`config.mk`:
```
export PLATFORM = ihp-sg13g2
export DESIGN_NAME = stopwatch_core_flat
export DESIGN_NICKNAME = d
export VERILOG_FILES = /design/src/rtl/stopwatch_core_if.sv /design/src/rtl/stopwatch_core.sv /design/src/flat_wrapper.sv
export SDC_FILE = /design/constraint.sdc
export NUM_CORES = 1
export LEC_CHECK = 0
export CAP_MARGIN = 15
export CORE_MARGIN = 18
export CORE_UTILIZATION = 55
export DETAILED_ROUTE_END_ITERATION = 10
export DONT_BUFFER_PORTS = 1
export PLACE_DENSITY = 0.73
export SLEW_MARGIN = 30
export SYNTH_ARGS = -nofsm -noshare
export SYNTH_HDL_FRONTEND = slang
export SYNTH_SLANG_ARGS = --single-unit
```
`constraint.sdc`:
```
create_clock -name CLK -period 3.1 [get_ports CLK]
set_input_delay 0 -clock CLK [delete_from_list [all_inputs] [get_ports CLK]]
set_output_delay 0 -clock CLK [all_outputs]
set_load 0.02 [all_outputs]
```
`src/rtl/stopwatch_core_if.sv`:
```
// stopwatch_core_if
//   Groups the stopwatch control inputs and display outputs into a single
//   interface bundle.
//   Signals:
//     CE10  - one-cycle 10 ms enable pulse
//     START - start/stop button level (debounced, synchronous)
//     CLEAR - clear button level (debounced, synchronous)
//     LAP   - lap button level (debounced, synchronous)
//     MIN   - displayed minutes, packed BCD
//     SEC   - displayed seconds, packed BCD
//     CSEC  - displayed centiseconds, packed BCD
//     RUN   - high while running
//     OVF   - sticky wrap flag
//     HOLD  - display frozen by a lap hold
//   Modports: master drives the buttons/enable, slave is the stopwatch core.
`timescale 1ns/1ps
interface stopwatch_core_if;
  logic       CE10;
  logic       START;
  logic       CLEAR;
  logic       LAP;
  logic [7:0] MIN;
  logic [7:0] SEC;
  logic [7:0] CSEC;
  logic       RUN;
  logic       OVF;
  logic       HOLD;

  modport master (
    output CE10, START, CLEAR, LAP,
    input  MIN, SEC, CSEC, RUN, OVF, HOLD
  );

  modport slave (
    input  CE10, START, CLEAR, LAP,
    output MIN, SEC, CSEC, RUN, OVF, HOLD
  );
endinterface

```
`src/rtl/stopwatch_core.sv`:
```
// stopwatch_core
//   Centisecond stopwatch driven by a 100 Hz clock enable. Keeps a BCD
//   MM:SS.CC count, with an IDLE/RUNNING/STOPPED state machine controlled
//   by edge-detected button levels. All outputs are registered.
//   Parameters:
//     MAXMIN - last minutes value before the count wraps to 00:00.00 (1..99)
//   Ports:
//     CLK - system clock
//     RST - asynchronous active-low reset
//     bus - stopwatch_core_if.slave (CE10/START/CLEAR/LAP in,
//           MIN/SEC/CSEC/RUN/OVF/HOLD out)
//   Optional feature macro: STOPWATCH_LAP_EN
//     Defined   : LAP pulses in RUNNING freeze/unfreeze the displayed value.
//     Undefined : LAP unused, HOLD tied 0, display equals the live count.
`timescale 1ns/1ps
module stopwatch_core #(
  parameter int unsigned MAXMIN = 59
) (
  input logic             CLK,
  input logic             RST,
  stopwatch_core_if.slave bus
);

  localparam logic [3:0] MM_T = 4'(MAXMIN / 10);
  localparam logic [3:0] MM_U = 4'(MAXMIN % 10);

  typedef enum logic [1:0] {
    S_IDLE,
    S_RUNNING,
    S_STOPPED
  } state_t;

  state_t r_state, w_state_nxt;

  logic r_start_q, r_clear_q, r_lap_q;
  logic w_start_p, w_clear_p, w_lap_p;
  logic w_tick, w_clr;

  logic [3:0] r_cs_u, r_cs_t, r_s_u, r_s_t, r_m_u, r_m_t;
  logic [3:0] w_cs_u, w_cs_t, w_s_u, w_s_t, w_m_u, w_m_t;
  logic       w_wrap;
  logic       r_ovf;

  // Button edge detection
  always_ff @(posedge CLK or negedge RST) begin
    if (!RST) begin
      r_start_q <= 1'b0;
      r_clear_q <= 1'b0;
      r_lap_q   <= 1'b0;
    end else begin
      r_start_q <= bus.START;
      r_clear_q <= bus.CLEAR;
      r_lap_q   <= bus.LAP;
    end
  end

  assign w_start_p = bus.START & ~r_start_q;
  assign w_clear_p = bus.CLEAR & ~r_clear_q;
  assign w_lap_p   = bus.LAP   & ~r_lap_q;

  // Counting depends on the pre-edge state only, so a START that stops the
  // watch still lets a coincident CE10 count, and one that starts it does not.
  assign w_tick = (r_state == S_RUNNING) && bus.CE10;

  // CLEAR only has an effect in STOPPED, where it outranks START.
  always_comb begin
    w_state_nxt = r_state;
    w_clr       = 1'b0;
    case (r_state)
      S_IDLE: begin
        if (w_start_p) w_state_nxt = S_RUNNING;
      end
      S_RUNNING: begin
        if (w_start_p) w_state_nxt = S_STOPPED;
      end
      S_STOPPED: begin
        if (w_clear_p) begin
          w_state_nxt = S_IDLE;
          w_clr       = 1'b1;
        end else if (w_start_p) begin
          w_state_nxt = S_RUNNING;
        end
      end
      default: w_state_nxt = S_IDLE;
    endcase
  end

  always_ff @(posedge CLK or negedge RST) begin
    if (!RST) r_state <= S_IDLE;
    else      r_state <= w_state_nxt;
  end

  // Single-cycle BCD ripple: each digit advances only when all lower digits
  // roll over in this cycle.
  always_comb begin
    w_cs_u = r_cs_u;
    w_cs_t = r_cs_t;
    w_s_u  = r_s_u;
    w_s_t  = r_s_t;
    w_m_u  = r_m_u;
    w_m_t  = r_m_t;
    w_wrap = 1'b0;
    if (w_tick) begin
      if (r_cs_u != 4'd9) begin
        w_cs_u = r_cs_u + 4'd1;
      end else begin
        w_cs_u = '0;
        if (r_cs_t != 4'd9) begin
          w_cs_t = r_cs_t + 4'd1;
        end else begin
          w_cs_t = '0;
          if (r_s_u != 4'd9) begin
            w_s_u = r_s_u + 4'd1;
          end else begin
            w_s_u = '0;
            if (r_s_t != 4'd5) begin
              w_s_t = r_s_t + 4'd1;
            end else begin
              w_s_t = '0;
              if (r_m_t == MM_T && r_m_u == MM_U) begin
                w_m_t  = '0;
                w_m_u  = '0;
                w_wrap = 1'b1;
              end else if (r_m_u != 4'd9) begin
                w_m_u = r_m_u + 4'd1;
              end else begin
                w_m_u = '0;
                w_m_t = r_m_t + 4'd1;
              end
            end
          end
        end
      end
    end
  end

  always_ff @(posedge CLK or negedge RST) begin
    if (!RST) begin
      r_cs_u <= '0;
      r_cs_t <= '0;
      r_s_u  <= '0;
      r_s_t  <= '0;
      r_m_u  <= '0;
      r_m_t  <= '0;
      r_ovf  <= 1'b0;
    end else if (w_clr) begin
      r_cs_u <= '0;
      r_cs_t <= '0;
      r_s_u  <= '0;
      r_s_t  <= '0;
      r_m_u  <= '0;
      r_m_t  <= '0;
      r_ovf  <= 1'b0;
    end else begin
      r_cs_u <= w_cs_u;
      r_cs_t <= w_cs_t;
      r_s_u  <= w_s_u;
      r_s_t  <= w_s_t;
      r_m_u  <= w_m_u;
      r_m_t  <= w_m_t;
      if (w_wrap) r_ovf <= 1'b1;
    end
  end

  assign bus.RUN = (r_state == S_RUNNING);
  assign bus.OVF = r_ovf;

`ifdef STOPWATCH_LAP_EN
  logic       r_hold;
  logic [7:0] r_d_min, r_d_sec, r_d_csec;
  logic       w_lap_act;

  // START outranks LAP, so a coincident stop press suppresses the lap.
  assign w_lap_act = (r_state == S_RUNNING) && w_lap_p && !w_start_p;

  always_ff @(posedge CLK or negedge RST) begin
    if (!RST) begin
      r_hold   <= 1'b0;
      r_d_min  <= '0;
      r_d_sec  <= '0;
      r_d_csec <= '0;
    end else if (w_clr) begin
      r_hold <= 1'b0;
    end else if (w_lap_act) begin
      if (!r_hold) begin
        r_hold   <= 1'b1;
        r_d_min  <= {r_m_t, r_m_u};
        r_d_sec  <= {r_s_t, r_s_u};
        r_d_csec <= {r_cs_t, r_cs_u};
      end else begin
        r_hold <= 1'b0;
      end
    end
  end

  assign bus.HOLD = r_hold;
  assign bus.MIN  = r_hold ? r_d_min  : {r_m_t, r_m_u};
  assign bus.SEC  = r_hold ? r_d_sec  : {r_s_t, r_s_u};
  assign bus.CSEC = r_hold ? r_d_csec : {r_cs_t, r_cs_u};
`else
  logic w_unused_lap;
  assign w_unused_lap = w_lap_p;

  assign bus.HOLD = 1'b0;
  assign bus.MIN  = {r_m_t, r_m_u};
  assign bus.SEC  = {r_s_t, r_s_u};
  assign bus.CSEC = {r_cs_t, r_cs_u};
`endif

endmodule

```
`src/flat_wrapper.sv`:
```
// flat-port wrapper written by rule: the top's interface ports become plain ports
module stopwatch_core_flat 
#(
  parameter int unsigned MAXMIN = 59
)
  (CLK, RST, bus_CE10, bus_START, bus_CLEAR, bus_LAP, bus_MIN, bus_SEC, bus_CSEC, bus_RUN, bus_OVF, bus_HOLD);
  stopwatch_core_if bus_i ();
  input logic CLK;
  input logic RST;
  input wire logic [$bits(bus_i.CE10)-1:0] bus_CE10;
  input wire logic [$bits(bus_i.START)-1:0] bus_START;
  input wire logic [$bits(bus_i.CLEAR)-1:0] bus_CLEAR;
  input wire logic [$bits(bus_i.LAP)-1:0] bus_LAP;
  output wire logic [$bits(bus_i.MIN)-1:0] bus_MIN;
  output wire logic [$bits(bus_i.SEC)-1:0] bus_SEC;
  output wire logic [$bits(bus_i.CSEC)-1:0] bus_CSEC;
  output wire logic [$bits(bus_i.RUN)-1:0] bus_RUN;
  output wire logic [$bits(bus_i.OVF)-1:0] bus_OVF;
  output wire logic [$bits(bus_i.HOLD)-1:0] bus_HOLD;
  assign bus_i.CE10 = bus_CE10;
  assign bus_i.START = bus_START;
  assign bus_i.CLEAR = bus_CLEAR;
  assign bus_i.LAP = bus_LAP;
  assign bus_MIN = bus_i.MIN;
  assign bus_SEC = bus_i.SEC;
  assign bus_CSEC = bus_i.CSEC;
  assign bus_RUN = bus_i.RUN;
  assign bus_OVF = bus_i.OVF;
  assign bus_HOLD = bus_i.HOLD;
  stopwatch_core #(.MAXMIN(MAXMIN)) u_core (.CLK(CLK), .RST(RST), .bus(bus_i));
endmodule
```
`ihp-sg13g2_excerpts/config.mk`:
```
# Excerpt of ihp-sg13g2/config.mk
# The design's config.mk overrides what is set with ?=.
export DONT_USE_CELLS += \
sg13g2_lgcp_1 \
sg13g2_sighold \
sg13g2_slgcp_1 \
sg13g2_dfrbp_2
export MIN_ROUTING_LAYER    ?= Metal2
export MAX_ROUTING_LAYER    ?= Metal5
```
`ihp-sg13g2_excerpts/tech.lef`:
```
# Excerpt of ihp-sg13g2/lef/sg13g2_tech.lef
LAYER Metal2
  TYPE ROUTING ;
  DIRECTION VERTICAL ;
  PITCH 0.48 ;
  WIDTH 0.20 ;
END Metal2
LAYER Metal3
  TYPE ROUTING ;
  DIRECTION HORIZONTAL ;
  PITCH 0.42 ;
  WIDTH 0.20 ;
END Metal3
LAYER Metal4
  TYPE ROUTING ;
  DIRECTION VERTICAL ;
  PITCH 0.48 ;
  WIDTH 0.20 ;
END Metal4
LAYER Metal5
  TYPE ROUTING ;
  DIRECTION HORIZONTAL ;
  PITCH 0.42 ;
  WIDTH 0.20 ;
END Metal5
# Excerpt of ihp-sg13g2/lef/sg13g2_stdcell.lef
SITE CoreSite
  CLASS CORE ;
  SIZE 0.48 BY 3.78 ;
END CoreSite
```
`ihp-sg13g2_excerpts/setRC.tcl`:
```
# Excerpt of ihp-sg13g2/setRC.tcl
# Resistance in kohm and capacitance in pF, per um of wire. Final timing uses extracted values instead.
set_layer_rc -layer Metal2 -resistance 2.53519E-03 -capacitance 1.69121E-04
set_layer_rc -layer Metal3 -resistance 1.54329E-03 -capacitance 1.82832E-04
set_layer_rc -layer Metal4 -resistance 6.31424E-04 -capacitance 1.66454E-04
set_layer_rc -layer Metal5 -resistance 6.84051E-04 -capacitance 8.57431E-05
set_wire_rc -signal -resistance 2.07259E-03 -capacitance 1.73072E-04
set_wire_rc -clock -resistance 2.48603E-03 -capacitance 1.44812E-04
```
`ihp-sg13g2_excerpts/cells.lib`:
```
/* Excerpt of the cell library that the flow read, with its values unchanged. It holds, for a
   selection of cell families, the type with the most total area after synthesis (run 1). Some cells
   of the worst setup path after synthesis (run 1) are included. Delay tables are given for some
   arcs of that path, cut to the rows and columns near its slews and loads. Of an arc's conditions,
   only those that set its delay on the path are kept. The other tables are samples, cut to their
   first index points. Everything else is left out. */
/* ihp-sg13g2/lib/sg13g2_stdcell_typ_1p20V_25C.lib */
library (sg13g2_stdcell_typ_1p20V_25C) {
  delay_model : table_lookup;
  capacitive_load_unit (1,pf);
  leakage_power_unit : "1pW";
  time_unit : "1ns";
  voltage_unit : "1V";
  nom_temperature : 25;
  nom_voltage : 1.2;
  operating_conditions (sg13g2_stdcell_typ_1p20V_25C) {
    process : 1;
    temperature : 25;
    voltage : 1.2;
  }
  lu_table_template (TIMING_DELAY_7x7ds1) {
    variable_1 : input_net_transition;
    variable_2 : total_output_net_capacitance;
  }
  power_lut_template (passive_POWER_7x1ds1) {
    variable_1 : input_transition_time;
  }
  cell (sg13g2_a21oi_1) {
    area : 9.072;
    cell_leakage_power : 114.477;
    pin (Y) {
      direction : "output";
      function : "!((A1*A2)+B1)";
    }
    pin (A1) {
      direction : "input";
      capacitance : 0.00301392;
    }
    pin (A2) {
      direction : "input";
      capacitance : 0.00304949;
    }
    pin (B1) {
      direction : "input";
      capacitance : 0.00287829;
    }
  }
  cell (sg13g2_dfrbpq_1) {
    area : 48.9888;
    cell_leakage_power : 510.516;
    pin (Q) {
      direction : "output";
      function : "IQ";
      timing () {
        related_pin : "CLK";
        timing_sense : non_unate;
        timing_type : rising_edge;
        cell_rise (TIMING_DELAY_7x7ds1) {
          index_1 ("0.0186, 0.0966, 0.174");
          index_2 ("0.039, 0.0648");
          values ( \
            "0.264872, 0.336742", \
            "0.303134, 0.374646", \
            "0.328671, 0.400172" \
          );
        }
      }
    }
    pin (CLK) {
      direction : "input";
      capacitance : 0.00276968;
      internal_power () {
        rise_power (passive_POWER_7x1ds1) {
          index_1 ("0.0186, 0.0966, 0.174");
          values ( \
            "0.0110468, 0.0106605, 0.0106869" \
          );
        }
      }
    }
    pin (D) {
      direction : "input";
      capacitance : 0.00141962;
    }
    pin (RESET_B) {
      direction : "input";
      capacitance : 0.00508666;
    }
    ff (IQ,IQN) {
      clear : "RESET_B'";
      clocked_on : "CLK";
      next_state : "D";
    }
  }
  cell (sg13g2_mux2_1) {
    area : 18.144;
    cell_leakage_power : 246.339;
    pin (X) {
      direction : "output";
      function : "(!S*A0)+(S*A1)";
      timing () {
        related_pin : "S";
        timing_sense : negative_unate;
        timing_type : combinational;
        when : "(A0 * !A1)";
        cell_rise (TIMING_DELAY_7x7ds1) {
          index_1 ("0.0186, 0.0966");
          index_2 ("0.001, 0.0234");
          values ( \
            "0.115562, 0.184804", \
            "0.148863, 0.218209" \
          );
        }
      }
    }
    pin (A0) {
      direction : "input";
      capacitance : 0.00278055;
    }
    pin (A1) {
      direction : "input";
      capacitance : 0.00288461;
    }
    pin (S) {
      direction : "input";
      capacitance : 0.00505031;
    }
  }
  cell (sg13g2_nand3_1) {
    area : 9.072;
    pin (Y) {
      direction : "output";
      function : "!(A*B*C)";
      timing () {
        related_pin : "C";
        timing_sense : negative_unate;
        timing_type : combinational;
        cell_fall (TIMING_DELAY_7x7ds1) {
          index_1 ("0.0966, 0.174, 0.3294, 0.6408");
          index_2 ("0.001, 0.0234");
          values ( \
            "0.0828929, 0.223763", \
            "0.099889, 0.250183", \
            "0.123249, 0.295429", \
            "0.153729, 0.37037" \
          );
        }
      }
    }
    pin (A) {
      direction : "input";
      capacitance : 0.00287977;
    }
    pin (B) {
      direction : "input";
      capacitance : 0.00300949;
    }
    pin (C) {
      direction : "input";
      capacitance : 0.00297917;
    }
  }
  cell (sg13g2_nor2_1) {
    area : 7.2576;
    cell_leakage_power : 82.9235;
    pin (Y) {
      direction : "output";
      function : "!(A+B)";
    }
    pin (A) {
      direction : "input";
      capacitance : 0.00304068;
    }
    pin (B) {
      direction : "input";
      capacitance : 0.00291906;
    }
  }
  cell (sg13g2_nor2b_1) {
    area : 9.072;
    pin (Y) {
      direction : "output";
      function : "!(A+!B_N)";
      timing () {
        related_pin : "B_N";
        timing_sense : positive_unate;
        timing_type : combinational;
        cell_rise (TIMING_DELAY_7x7ds1) {
          index_1 ("0.0186, 0.0966, 0.174, 0.3294");
          index_2 ("0.001, 0.0234, 0.039");
          values ( \
            "0.0718906, 0.203199, 0.292994", \
            "0.105429, 0.236985, 0.327056", \
            "0.126989, 0.258726, 0.348764", \
            "0.15766, 0.290193, 0.380441" \
          );
        }
      }
    }
    pin (A) {
      direction : "input";
      capacitance : 0.00292348;
    }
    pin (B_N) {
      direction : "input";
      capacitance : 0.00226593;
    }
  }
  cell (sg13g2_nor4_2) {
    area : 21.7728;
    pin (Y) {
      direction : "output";
      function : "!(A+B+C+D)";
      timing () {
        related_pin : "B";
        timing_sense : negative_unate;
        timing_type : combinational;
        cell_rise (TIMING_DELAY_7x7ds1) {
          index_1 ("0.174, 0.3294");
          index_2 ("0.001, 0.0468, 0.078");
          values ( \
            "0.148284, 0.429142, 0.614416", \
            "0.171035, 0.469407, 0.655678" \
          );
        }
      }
    }
    pin (A) {
      direction : "input";
      capacitance : 0.00575888;
    }
    pin (B) {
      direction : "input";
      capacitance : 0.00571716;
    }
    pin (C) {
      direction : "input";
      capacitance : 0.00567206;
    }
    pin (D) {
      direction : "input";
      capacitance : 0.00553397;
    }
  }
}
```
Word-level counts from Yosys, hierarchy flattened --
Index checks and enable logic that the tools add are counted.
Operators by class: add/sub/neg operators 6, equality and inequality tests 15, mux-type cells 48, bitwise operators 4, reductions and logical operators 10
Operators with widths (count):
- $mux W4 | 34
- $add A4 B1 Y4 const B | 6
- $ne A4 B4 Y1 const B | 4
- $mux W1 | 10
- $ne A2 B1 Y1 const B | 5
- $mux W2 | 3
- $pmux W2 S3 | 1
- $reduce_and A6 Y1 | 1
- $reduce_and A5 Y1 | 1
- $eq A4 B3 Y1 const B | 1
- $eq A4 B4 Y1 const B | 1
- $ne A4 B3 Y1 const B | 1
- $reduce_and A4 Y1 | 1
- $reduce_bool A2 Y1 | 2
- $ne A3 B1 Y1 const B | 1
- $reduce_and A3 Y1 | 1
- $and A1 B1 Y1 | 2
- $eq A2 B1 Y1 const B | 1
- $eq A2 B2 Y1 const B | 1
- $logic_and A1 B1 Y1 | 2
- $logic_not A2 Y1 | 1
- $not A1 Y1 | 2
- $reduce_and A2 Y1 | 1
Storage, ports and cells: flip-flop bits (word level) 29, input bits 6, output and inout port bits 27, word-level logic and storage cells 93

Longest topological paths before layout --
Gate-level depths: netlist (run 1).
word-level depth 10, gate-level depth with buffers 6, depth with buffers taken out 5

Least setup slack after synthesis (run 1) --
OpenSTA, ideal clock, no wires.
path kind register -> register, start point reg u_core.r_s_u[0], end point reg u_core.r_m_t[3], library setup time 118 ps, arrival time 1150 ps, data required time 2982 ps, slack 1832 ps, cell stages (with the launch flop) 6, buffers on the path 0, clock period less this slack 1268 ps, cells stage by stage dfrbpq_1 nor2b_1 nand3_1 nor4_2 nand3_1 mux2_1
On the way: cells in the longest elaborated chain, start to end 3
Ends and longest elaborated chain:
- start, declared | RTL line stopwatch_core.sv:39 | logic [3:0] r_cs_u, r_cs_t, r_s_u, r_s_t, r_m_u, r_m_t;
- start signal, assigned | RTL line stopwatch_core.sv:157 | r_s_u <= w_s_u;
- $ne A4 B4 Y1 | RTL line stopwatch_core.sv:112 | if (r_s_u != 4'd9) begin
- $ne A2 B1 Y1 (no source line)
- $reduce_and A6 Y1 (no source line)
- end signal, assigned | RTL line stopwatch_core.sv:160 | r_m_t <= w_m_t;
- end, declared | RTL line stopwatch_core.sv:39
Every way passes these cells. A chain may end at the register's enable or synchronous reset.

Final worst setup path (run 1) --
start point reg u_core.r_cs_t[3], end point reg u_core.r_s_t[3]
On the way: cells in the longest elaborated chain, start to end 3
Ends and longest elaborated chain:
- start, declared | RTL line stopwatch_core.sv:39
- start signal, assigned | RTL line stopwatch_core.sv:156 | r_cs_t <= w_cs_t;
- $ne A4 B4 Y1 | RTL line stopwatch_core.sv:108 | if (r_cs_t != 4'd9) begin
- $ne A2 B1 Y1 (no source line)
- $reduce_and A4 Y1 (no source line)
- end signal, assigned | RTL line stopwatch_core.sv:158 | r_s_t <= w_s_t;
- end, declared | RTL line stopwatch_core.sv:39
Every way passes these cells.

Cells and area after synthesis (run 1), for the excerpt's cell types --
Cells by type:
- dfrbpq_1 | count 29, area 1420.7 um^2
- a21oi_1 | count 17, area 154.2 um^2
- nor2_1 | count 18, area 130.6 um^2
- mux2_1 | count 6, area 108.9 um^2
- nor2b_1 | count 12, area 108.9 um^2
- nand3_1 | count 6, area 54.4 um^2
- nor4_2 | count 2, area 43.5 um^2
- types not in the excerpt (21) | count 79, area 774.7 um^2
- total | count 169, area 2796.0 um^2

Worst setup path after synthesis (run 1), arc by arc --
OpenSTA, ideal clock, no wires.
Start of the path: path kind register -> register, launch clock arrival 0.0000 ns
Arcs:
- dfrbpq_1 | arc CLK -> Q, transitions rise -> rise, input transition 0.0000 ns, output load 0.0399 pF, arc delay 0.2582 ns, output arrival 0.2582 ns
- nor2b_1 | arc B_N -> Y, transitions rise -> rise, input transition 0.1691 ns, output load 0.0094 pF, arc delay 0.1748 ns, output arrival 0.4330 ns
- nand3_1 | arc C -> Y, transitions rise -> fall, input transition 0.1097 ns, output load 0.0177 pF, arc delay 0.1920 ns, output arrival 0.6250 ns
- nor4_2 | arc B -> Y, transitions fall -> rise, input transition 0.1779 ns, output load 0.0170 pF, arc delay 0.2473 ns, output arrival 0.8722 ns
- nand3_1 | arc C -> Y, transitions rise -> fall, input transition 0.2092 ns, output load 0.0050 pF, arc delay 0.1329 ns, output arrival 1.0052 ns
- mux2_1 | arc S -> X, transitions fall -> rise, input transition 0.0846 ns, output load 0.0014 pF, arc delay 0.1450 ns, output arrival 1.1502 ns
End of the path: arrival time 1.1502 ns, data required time 2.9819 ns, slack 1.8317 ns

==> flow_summary.json, run 1 <==
{
  "insertion_delay_ps": 210,
  "tightest_slew_ps": 355,
  "final.setup.tns_ps": 0,
  "grt_usage": 0.0604,
  "avgSynthCellArea_sq_um": 16.5,
  "critPathSlowestCell": "nand3_1",
  "synthCells": 169,
  "final_max_slew_viol_count": 0,
  "yosysSeqAreaShare": 0.508,
  "clock-sinks": 29,
  "cp-end-kind": "register",
  "gr-total-overflow": 0,
  "antenna_left": 0,
  "tapcell.inserted": 0,
  "io_pins": 33,
  "rows": 18,
  "synth_nets": 175,
  "wl_mm": 4.67,
  "yosysMostFrequentCell": "dfrbpq_1",
  "grt_pass1_wl_mm": 7.56,
  "hold_depth": 2,
  "first_pass_iters": 4,
  "status": "completed",
  "finalNetCount": 193,
  "core_area_sq_mm": 0.00483,
  "dieHeight_microns": 107,
  "maxSlewHeadroom": 0.859,
  "r2r_start": "u_core.r_cs_t[3]",
  "fin_skew_ps": 5.84,
  "grt_pass1_vias": 1170,
  "synth_flop_cell": "dfrbpq_1",
  "synth.area.top_cells": "dfrbpq_1 (51%), a21oi_1 (5.5%), nor2_1 (4.7%)",
  "rrSetupSlack_ps": 1580,
  "drtIter0Drc": 77,
  "routed-via-count": 1247,
  "viasPerCell": 6.63,
  "synth_cell_types": 28,
  "antenna_found_initial": 0,
  "p_total_w": 0.00104,
  "area_growth_pct": 8.11,
  "start_util": 0.578,
  "reg2reg_depth": 5,
  "ir_drop_uv": 2340,
  "numCtsBuffers": 9,
  "power_density_mw_per_mm2": 343,
  "yosysTopAreaCellShare": 0.508,
  "diodes": 0,
  "drv_cap": 0,
  "ys_warn_count": 1,
  "cp.arrival_ps": 1610,
  "syn_area_sq_mm": 0.00280,
  "dp_hpwl_mm": 3.38,
  "fin_crit_sh": 0.489,
  "critPathMaxFanout": 8,
  "die_area_sq_mm": 0.0115,
  "critPathRequiredTime_ps": 3200,
  "wire_per_inst_microns": 24.8,
  "crit_type": "register to register",
  "hold_start": "bus_START",
  "setup_violations": 0,
  "timing.final.hold_violations": 0,
  "cts_hold_buf": 4,
  "crit_chain": "nor2b_1 -> nand3_1 -> nor3_1 -> nand3_1 -> mux2_1",
  "synth_largest_area_cell": "dfrbpq_1",
  "drive_gt1_frac": 0.0691,
  "cts_tree": "built",
  "fill_cells": 252,
  "cts_resized": 0,
  "holdPathEnd": "u_core.r_state[0]",
  "ys_top_cells_by_count": "dfrbpq_1 (29), nor2_1 (18), a21oi_1 (17), nor2b_1 (12)",
  "place_congestion": 0.496,
  "leakage_nw": 127,
  "max-clock-path-buffers": 2,
  "die_w_microns": 107,
  "startpoint_type": "register",
  "port_buffers": 0,
  "grt_max_degree": 30,
  "min_period_ps": 1520,
  "regToRegEndpoint": "u_core.r_s_t[3]",
  "cpMostUsedCell": "nand3_1",
  "htreeDepth": 3,
  "cts_setup_buffers": 0,
  "drv_fanout": 0,
  "worstHoldPathType": "input pin to register",
  "ys_ff_latch": 29,
  "clk_pin_slew_worst_paths_ps": 40,
  "crit_path_max_incr_delay_ps": 340,
  "max_freq_ghz": 0.659,
  "rsz0062_at_grt": "false",
  "clk_root_buffer_cell": "buf_4",
  "drcViolationCount": 0
}
==> sequential cells by signal, summed over array words and instances (netlist names) <==
| register | count |
|---|---|
| u_core.bus.OVF | 1 |
| u_core.r_clear_q | 1 |
| u_core.r_cs_t | 4 |
| u_core.r_cs_u | 4 |
| u_core.r_m_t | 4 |
| u_core.r_m_u | 4 |
| u_core.r_s_t | 4 |
| u_core.r_s_u | 4 |
| u_core.r_start_q | 1 |
| u_core.r_state | 2 |
==> placed cells by master, fill, tap and decap left out, types with 3 or more instances in the layout <==
cell type,Yosys,layout
dfrbpq_1,29,29
buf_1,5,9
nand4_1,9,9
nor3_1,5,5
mux2_1,6,6
xor2_1,3,3
nand3_1,6,6
nor2b_1,12,12
nand2_1,9,9
nand2b_1,7,7
nor4_1,5,5
inv_1,9,12
dlygate4sd3_1,0,4
nor2_1,18,18
xnor2_1,5,5
a21oi_1,17,17
o21ai_1,8,8
buf_4,1,9
==> per-layer routing <==
metal / routed length (microns) / track usage / up-vias
Metal4: 178 / 0 / 3
Metal2: 2400 / 0.157 / 566
Metal5: 38 / 0 / -
Metal3: 2040 / 0.0925 / 29
Metal1: - / - / 649
==> cell families after synthesis <==
group | Yosys count | share of synthesized area
AO/OA/AOI/OAI | 28 | 0.0960
XOR/XNOR | 8 | 0.0415
buffers and inverters | 15 | 0.0357
flip-flops | 29 | 0.508
multiplexers | 6 | 0.0389
other | 1 | 0.00260
AND/OR/NAND/NOR | 82 | 0.277
==> how the worst max path moves through the flow <==
stage | start | end | slack, ps | cells past startpoint
5_1_grt | u_core.r_cs_t[3] | u_core.r_s_t[3] | 1460 | 5
4_1_cts | u_core.r_cs_t[3] | u_core.r_m_u[3] | 1580 | 5
2_1_floorplan | u_core.r_s_u[0] | u_core.r_m_t[3] | 1830 | 5
6_report | u_core.r_cs_t[3] | u_core.r_s_t[3] | 1580 | 5
3_3_place_gp | u_core.r_cs_t[3] | u_core.r_m_u[3] | 1610 | 5
3_5_place_dp | u_core.r_cs_t[3] | u_core.r_m_u[3] | 1600 | 5
==> worst max-delay path: cells and delay by family (launching register included) <==
kind             cells  cell delay (ps)
muxes                1              150
DFF                  1              270
and+or+nand+nor      4              990
==> where the power goes <==
group,switching [W],total [W],internal [W]
combinational,0.0000904,0.000161,0.0000702
sequential,0.0000798,0.000678,0.000599
clock,0.0000890,0.000198,0.000109
==> cell type report <==
cell class	count	area, sq um	share of cell area
clock buffers	9	131	0.0432
inverters	9	49.0	0.0162
multi-input cells	124	1270	0.420
flip-flops and latches	29	1420	0.470
clock inverters	3	16.3	0.00540
tie cells	1	7.26	0.00240
repair buffers	13	131	0.0432
==> through the flow <==
step                cells  area, sq um  utilization  setup WS [ps]  hold WS [ps]
global route          188         3020        0.625           1460          6.43
CTS                   184         2990        0.619           1580          1.40
finish                188         3020        0.625           1580          7.39
floorplan             169         2800            -           1830          32.2
detailed placement    168         2780        0.575           1600          32.7
global placement      168         2780        0.575           1610          32.6
Note: power is estimated with default switching activity, not from simulation.
==> inputs of run 2 (changes only) <==
--- a/config.mk
+++ b/config.mk
@@ -5,6 +5,7 @@
 export SDC_FILE = /design/constraint.sdc
 export NUM_CORES = 1
 export LEC_CHECK = 0
+export ABC_AREA = 1
 export CAP_MARGIN = 15
 export CORE_MARGIN = 18
 export CORE_UTILIZATION = 55
==> constraint.sdc (replaced) <==
create_clock -name CLK -period 1.5 [get_ports CLK]
set_input_delay 0 -clock CLK [delete_from_list [all_inputs] [get_ports CLK]]
set_output_delay 0 -clock CLK [all_outputs]
set_load 0.02 [all_outputs]
==> flow_summary.json, run 2 <==
{
  "yosysMostFrequentCell": "nand2_1",
  "cts_tree": "built",
  "antenna_left": 0,
  "synthCells": 206,
  "tapcell.inserted": 0,
  "fin_util": 0.642,
  "startpoint_type": "register",
  "reg2reg_depth": 8,
  "ys_top_cells_by_count": "nand2_1 (53), dfrbpq_1 (29), inv_1 (24), nor2_1 (24), o21ai_1 (15)",
  "routed-via-count": 1380,
  "tightest_slew_ps": 237,
  "final.setup.tns_ps": 0,
  "leakage_nw": 123,
  "port_buffers": 0,
  "synth_largest_area_cell": "dfrbpq_1",
  "syn_area_sq_mm": 0.00290,
  "cp-end-kind": "register",
  "area_growth_pct": 8.31,
  "critPathRequiredTime_ps": 1590,
  "avgSynthCellArea_sq_um": 14.1,
  "place_congestion": 0.470,
  "grt_pass1_wl_mm": 8.45,
  "rows": 18,
  "antenna_found_initial": 0,
  "die_area_sq_mm": 0.0118,
  "wire_per_inst_microns": 22.9,
  "status": "completed",
  "holdPathEnd": "u_core.r_state[0]",
  "wl_mm": 5.24,
  "cts_hold_buf": 3,
  "hold_start": "bus_START",
  "final_max_slew_viol_count": 0,
  "clk_pin_slew_worst_paths_ps": 40,
  "first_pass_iters": 4,
  "rsz0062_at_grt": "false",
  "insertion_delay_ps": 210,
  "core_area_sq_mm": 0.00490,
  "hold_slack_ps": 28.5,
  "crit_type": "register to register",
  "cts_setup_buffers": 0,
  "die_w_microns": 109,
  "cp.arrival_ps": 1360,
  "synth_cell_types": 26,
  "htreeDepth": 3,
  "hold_depth": 3,
  "setup_violations": 0,
  "drcViolationCount": 0,
  "drive_gt1_frac": 0.0961,
  "maxSlewHeadroom": 0.905,
  "drv_fanout": 0,
  "mostFrequentLayoutCells": "nand2_1 (53), dfrbpq_1 (29), inv_1 (27)",
  "drv_cap": 0,
  "drtIter0Drc": 93,
  "critPathMaxFanout": 8,
  "synth_flop_cell": "dfrbpq_1",
  "max_freq_ghz": 0.785,
  "power_density_mw_per_mm2": 720,
  "regToRegEndpoint": "u_core.r_s_t[1]",
  "worstHoldPathType": "input pin to register",
  "yosysTopAreaCellShare": 0.489,
  "viasPerCell": 6.03,
  "dieHeight_microns": 109,
  "min_period_ps": 1270,
  "cts_resized": 0,
  "ys_warn_count": 1,
  "clk_root_buffer_cell": "buf_4",
  "yosysSeqAreaShare": 0.489,
  "synth.area.top_cells": "dfrbpq_1 (49%), nand2_1 (13%), nor2_1 (6.0%)",
  "r2r_start": "u_core.r_cs_u[1]",
  "dp_hpwl_mm": 3.82,
  "fin_skew_ps": 3.90,
  "ys_ff_latch": 29,
  "grt_pass1_vias": 1348,
  "max-clock-path-buffers": 2,
  "worst_slack_ps": 225,
  "rrSetupSlack_ps": 230,
  "diodes": 0,
  "clock-sinks": 29,
  "grt_usage": 0.0652,
  "numCtsBuffers": 9,
  "grt_max_degree": 30,
  "timing.final.hold_violations": 0,
  "start_util": 0.593,
  "synth_nets": 212,
  "finalNetCount": 234,
  "fin_crit_sh": 0.850,
  "dp_slack_ps": 232,
  "gr-total-overflow": 0,
  "ir_drop_uv": 4650,
  "io_pins": 33,
  "layout_commonest_cell": "nand2_1"
}
==> run 2: layout make-up <==
class | count | area (sq um)
fillers | 256 | 1750
flip-flops and latches | 29 | 1420
multi-input cells | 148 | 1300
inverters | 25 | 142
repair buffers | 14 | 132
clock buffers | 9 | 131
clock inverters | 3 | 16.3
tie cells | 1 | 7.26
==> run 2: critical path: stages (launching register included) <==
cell	delay [ps]
dfrbpq_1	250
inv_1	70
nand2_1	100
nor2_2	110
nand3_1	140
nand2_2	130
buf_1	120
nand2_2	120
o21ai_1	110
==> run 2: cell families (layout without fill, tap and decap cells) <==
logic type,count (synthesis),count (layout),share of synthesized area
simple gates,117,117,0.332
xor+xnor,7,7,0.0350
buf+inv,28,51,0.0618
compound gates,24,24,0.0799
other cells,1,1,0.00250
flops,29,29,0.489
==> run 2: metal layers <==
| metal | track usage | vias to the layer above | wire length, microns |
|---|---|---|---|
| Metal4 | 0 | 2 | 233 |
| Metal1 | - | 725 | - |
| Metal2 | 0.179 | 617 | 2910 |
| Metal5 | 0 | - | 29 |
| Metal3 | 0.0936 | 36 | 2060 |
==> run 2: metrics by stage <==
step	power (W)	instances	instance area (sq um)
final	0.00226	229	3150
after floorplan	0.00174	206	2900
after detailed placement	0.00186	209	2910
after global placement	0.00182	209	2910
after global routing	0.00238	229	3150
after CTS	0.00228	224	3110
==> run 2: worst max path at each step <==
stage                startpoint               to  depth (start not counted)
2_1_floorplan  u_core.r_cs_u[0]  u_core.r_m_t[0]                          7
3_3_place_gp   u_core.r_cs_u[1]  u_core.r_s_t[3]                          8
3_5_place_dp   u_core.r_cs_u[1]  u_core.r_s_t[2]                          8
4_1_cts        u_core.r_cs_u[1]  u_core.r_s_t[3]                          8
5_1_grt        u_core.r_cs_u[1]  u_core.r_s_t[3]                          8
6_report       u_core.r_cs_u[1]  u_core.r_s_t[1]                          8
==> run 2: power breakdown <==
group          internal (W)  switching [W]
Sequential          0.00129       0.000210
Clock              0.000225       0.000180
Combinational      0.000138       0.000218
Total               0.00166       0.000608
==> inputs of run 3 (changes only) <==
--- a/config.mk
+++ b/config.mk
@@ -5,7 +5,7 @@
 export SDC_FILE = /design/constraint.sdc
 export NUM_CORES = 1
 export LEC_CHECK = 0
-export ABC_AREA = 1
+export ABC_AREA = 0
 export CAP_MARGIN = 15
 export CORE_MARGIN = 18
 export CORE_UTILIZATION = 55
==> constraint.sdc (replaced) <==
create_clock -name CLK -period 1.22 [get_ports CLK]
set_input_delay 0 -clock CLK [delete_from_list [all_inputs] [get_ports CLK]]
set_output_delay 0 -clock CLK [all_outputs]
set_load 0.02 [all_outputs]
==> flow_summary.json, run 3 (synthesized netlist as in run 1, its figures left out) <==
{
  "max-clock-path-buffers": 2,
  "io_pins": 33,
  "diodes": 0,
  "grt_usage": 0.0683,
  "grt_pass1_wl_mm": 8.46,
  "place_congestion": 0.487,
  "fin_crit_sh": 0.981,
  "die_w_microns": 107,
  "mostFrequentLayoutCells": "buf_1 (57), dfrbpq_1 (26), nor2_1 (18)",
  "gr-total-overflow": 0,
  "clock-sinks": 29,
  "grt_pass1_vias": 1373,
  "clk_pin_slew_worst_paths_ps": 40,
  "cts_tree": "built",
  "first_pass_iters": 4,
  "insertion_delay_ps": 220,
  "layout_commonest_cell": "buf_1",
  "drv_cap": 0,
  "antenna_left": 0,
  "dr_wl_metal3_mm": 2.33,
  "worstHoldPathType": "input pin to register",
  "critPathSlowestCell": "nor4_2",
  "post_dp_cell_area_sq_mm": 0.00305,
  "dp_slack_ps": 42.3,
  "cp.arrival_ps": 1290,
  "port_buffers": 0,
  "final_max_slew_viol_count": 0,
  "drcViolationCount": 0,
  "clk_root_buffer_cell": "buf_4",
  "crit_type": "register to register",
  "dieHeight_microns": 107,
  "worst_slack_ps": 22.8,
  "rrSetupSlack_ps": 20,
  "viasPerCell": 6.15,
  "crit_chain": "nand3b_1 -> or3_2 -> nor4_2 -> buf_2 -> nand2b_1 -> a21oi_1",
  "cp-end-kind": "register",
  "grt_max_degree": 30,
  "critPathMaxFanout": 5,
  "htreeDepth": 3,
  "min_period_ps": 1200,
  "critPathRequiredTime_ps": 1320,
  "rsz0062_at_grt": "true",
  "wl_metal2_mm": 3.09,
  "hold_slack_ps": 71.6,
  "cp_num_buf_inv": 1,
  "power_density_mw_per_mm2": 815,
  "ir_drop_uv": 12300,
  "critPathTopFamily": "simple AND/OR/NAND/NOR gates",
  "rows": 18,
  "numCtsBuffers": 9,
  "timing.final.hold_violations": 0,
  "crit_path_max_incr_delay_ps": 250,
  "wl_metal4_microns": 221,
  "setup_violations": 0,
  "leakage_nw": 103,
  "instances_no_fill": 239,
  "drtIter0Drc": 94,
  "routed-via-count": 1471,
  "core_area_sq_mm": 0.00483,
  "area_growth_pct": 22.9,
  "dp_hpwl_mm": 4.07,
  "finalNetCount": 240,
  "die_area_sq_mm": 0.0115,
  "start_util": 0.578,
  "startpoint_type": "register",
  "p_total_w": 0.00280,
  "final_area_sq_mm": 0.00344,
  "antenna_found_initial": 0,
  "status": "completed",
  "fin_skew_ps": 9.72,
  "tapcell.inserted": 0,
  "maxSlewHeadroom": 0.904,
  "tightest_slew_ps": 241,
  "wire_per_inst_microns": 23.6,
  "drive_gt1_frac": 0.105,
  "dp_cells": 204,
  "wl_mm": 5.65,
  "drv_fanout": 0,
  "max_freq_ghz": 0.835
}
[run 3: cell count changes in the layout (fill, tap and decap cells not counted), moves of 5 or more]
cell	change
a21oi_1	+12
nand2_1	-44
o21ai_1	-7
mux2_1	+6
buf_1	+48
nor2b_1	+6
nor2_1	-6
nand3_1	-5
nand4_1	+5
inv_1	-15
nand2_2	-6
[run 3: cell type report]
cell class	count	area, sq um
Tie cell	1	7.26
Timing Repair Buffer	60	483
Multi-Input combinational cell	124	1300
Clock inverter	3	16.3
Clock buffer	13	160
Inverter	9	49.0
Sequential cell	29	1430
Fill cell	244	1400
[run 3: power breakdown]
part | internal [W] | switching [W] | total [W]
registers | 0.00152 | 0.0000910 | 0.00161
logic | 0.000241 | 0.000388 | 0.000629
clock network | 0.000313 | 0.000244 | 0.000557
total | 0.00208 | 0.000723 | 0.00280
[run 3: worst reg2reg max path, stage by stage, from the launching register on]
cell,delay (ps)
dfrbpq_2,190
nand3b_1,110
or3_2,230
nor4_2,250
buf_2,150
nand2b_1,80
a21oi_1,70
[run 3: timing repair]
| action | CTS | global route |
|---|---|---|
| hold buffers | 4 | 0 |
| resized for setup | 0 | 9 |
| endpoints found under the hold margin | 34 | 0 |
| setup buffers | 0 | 10 |
| endpoints found under the setup margin | 0 | 17 |
[run 3: layer usage]
metal   track usage  vias to the layer above  share of wire
Metal2        0.178                      669           0.55
Metal4      0.00213                        0          0.039
Metal3        0.103                       49           0.41
Metal1            -                      753              -
Metal5            0                        -              0
[run 3: final timing paths]
check,start,cells after the start,end
max in group asynchronous,RST,3,u_core.bus.OVF
worst max-delay path,u_core.r_state[1],6,u_core.r_m_u[1]
min in group asynchronous,RST,3,u_core.r_cs_t[1]
worst max register to register,u_core.r_state[1],6,u_core.r_m_u[1]
worst min-delay path,bus_CE10,4,u_core.r_cs_u[0]
worst min register to register,u_core.bus.OVF,2,u_core.bus.OVF
[run 3: through the flow]
| stage | setup TNS (ps) | util |
|---|---|---|
| final | 0 | 0.711 |
| after global placement | 0 | 0.631 |
| after CTS | 0 | 0.681 |
| after global routing | -260 | 0.711 |
| after detailed placement | 0 | 0.631 |
| after floorplan | -8.90 | - |
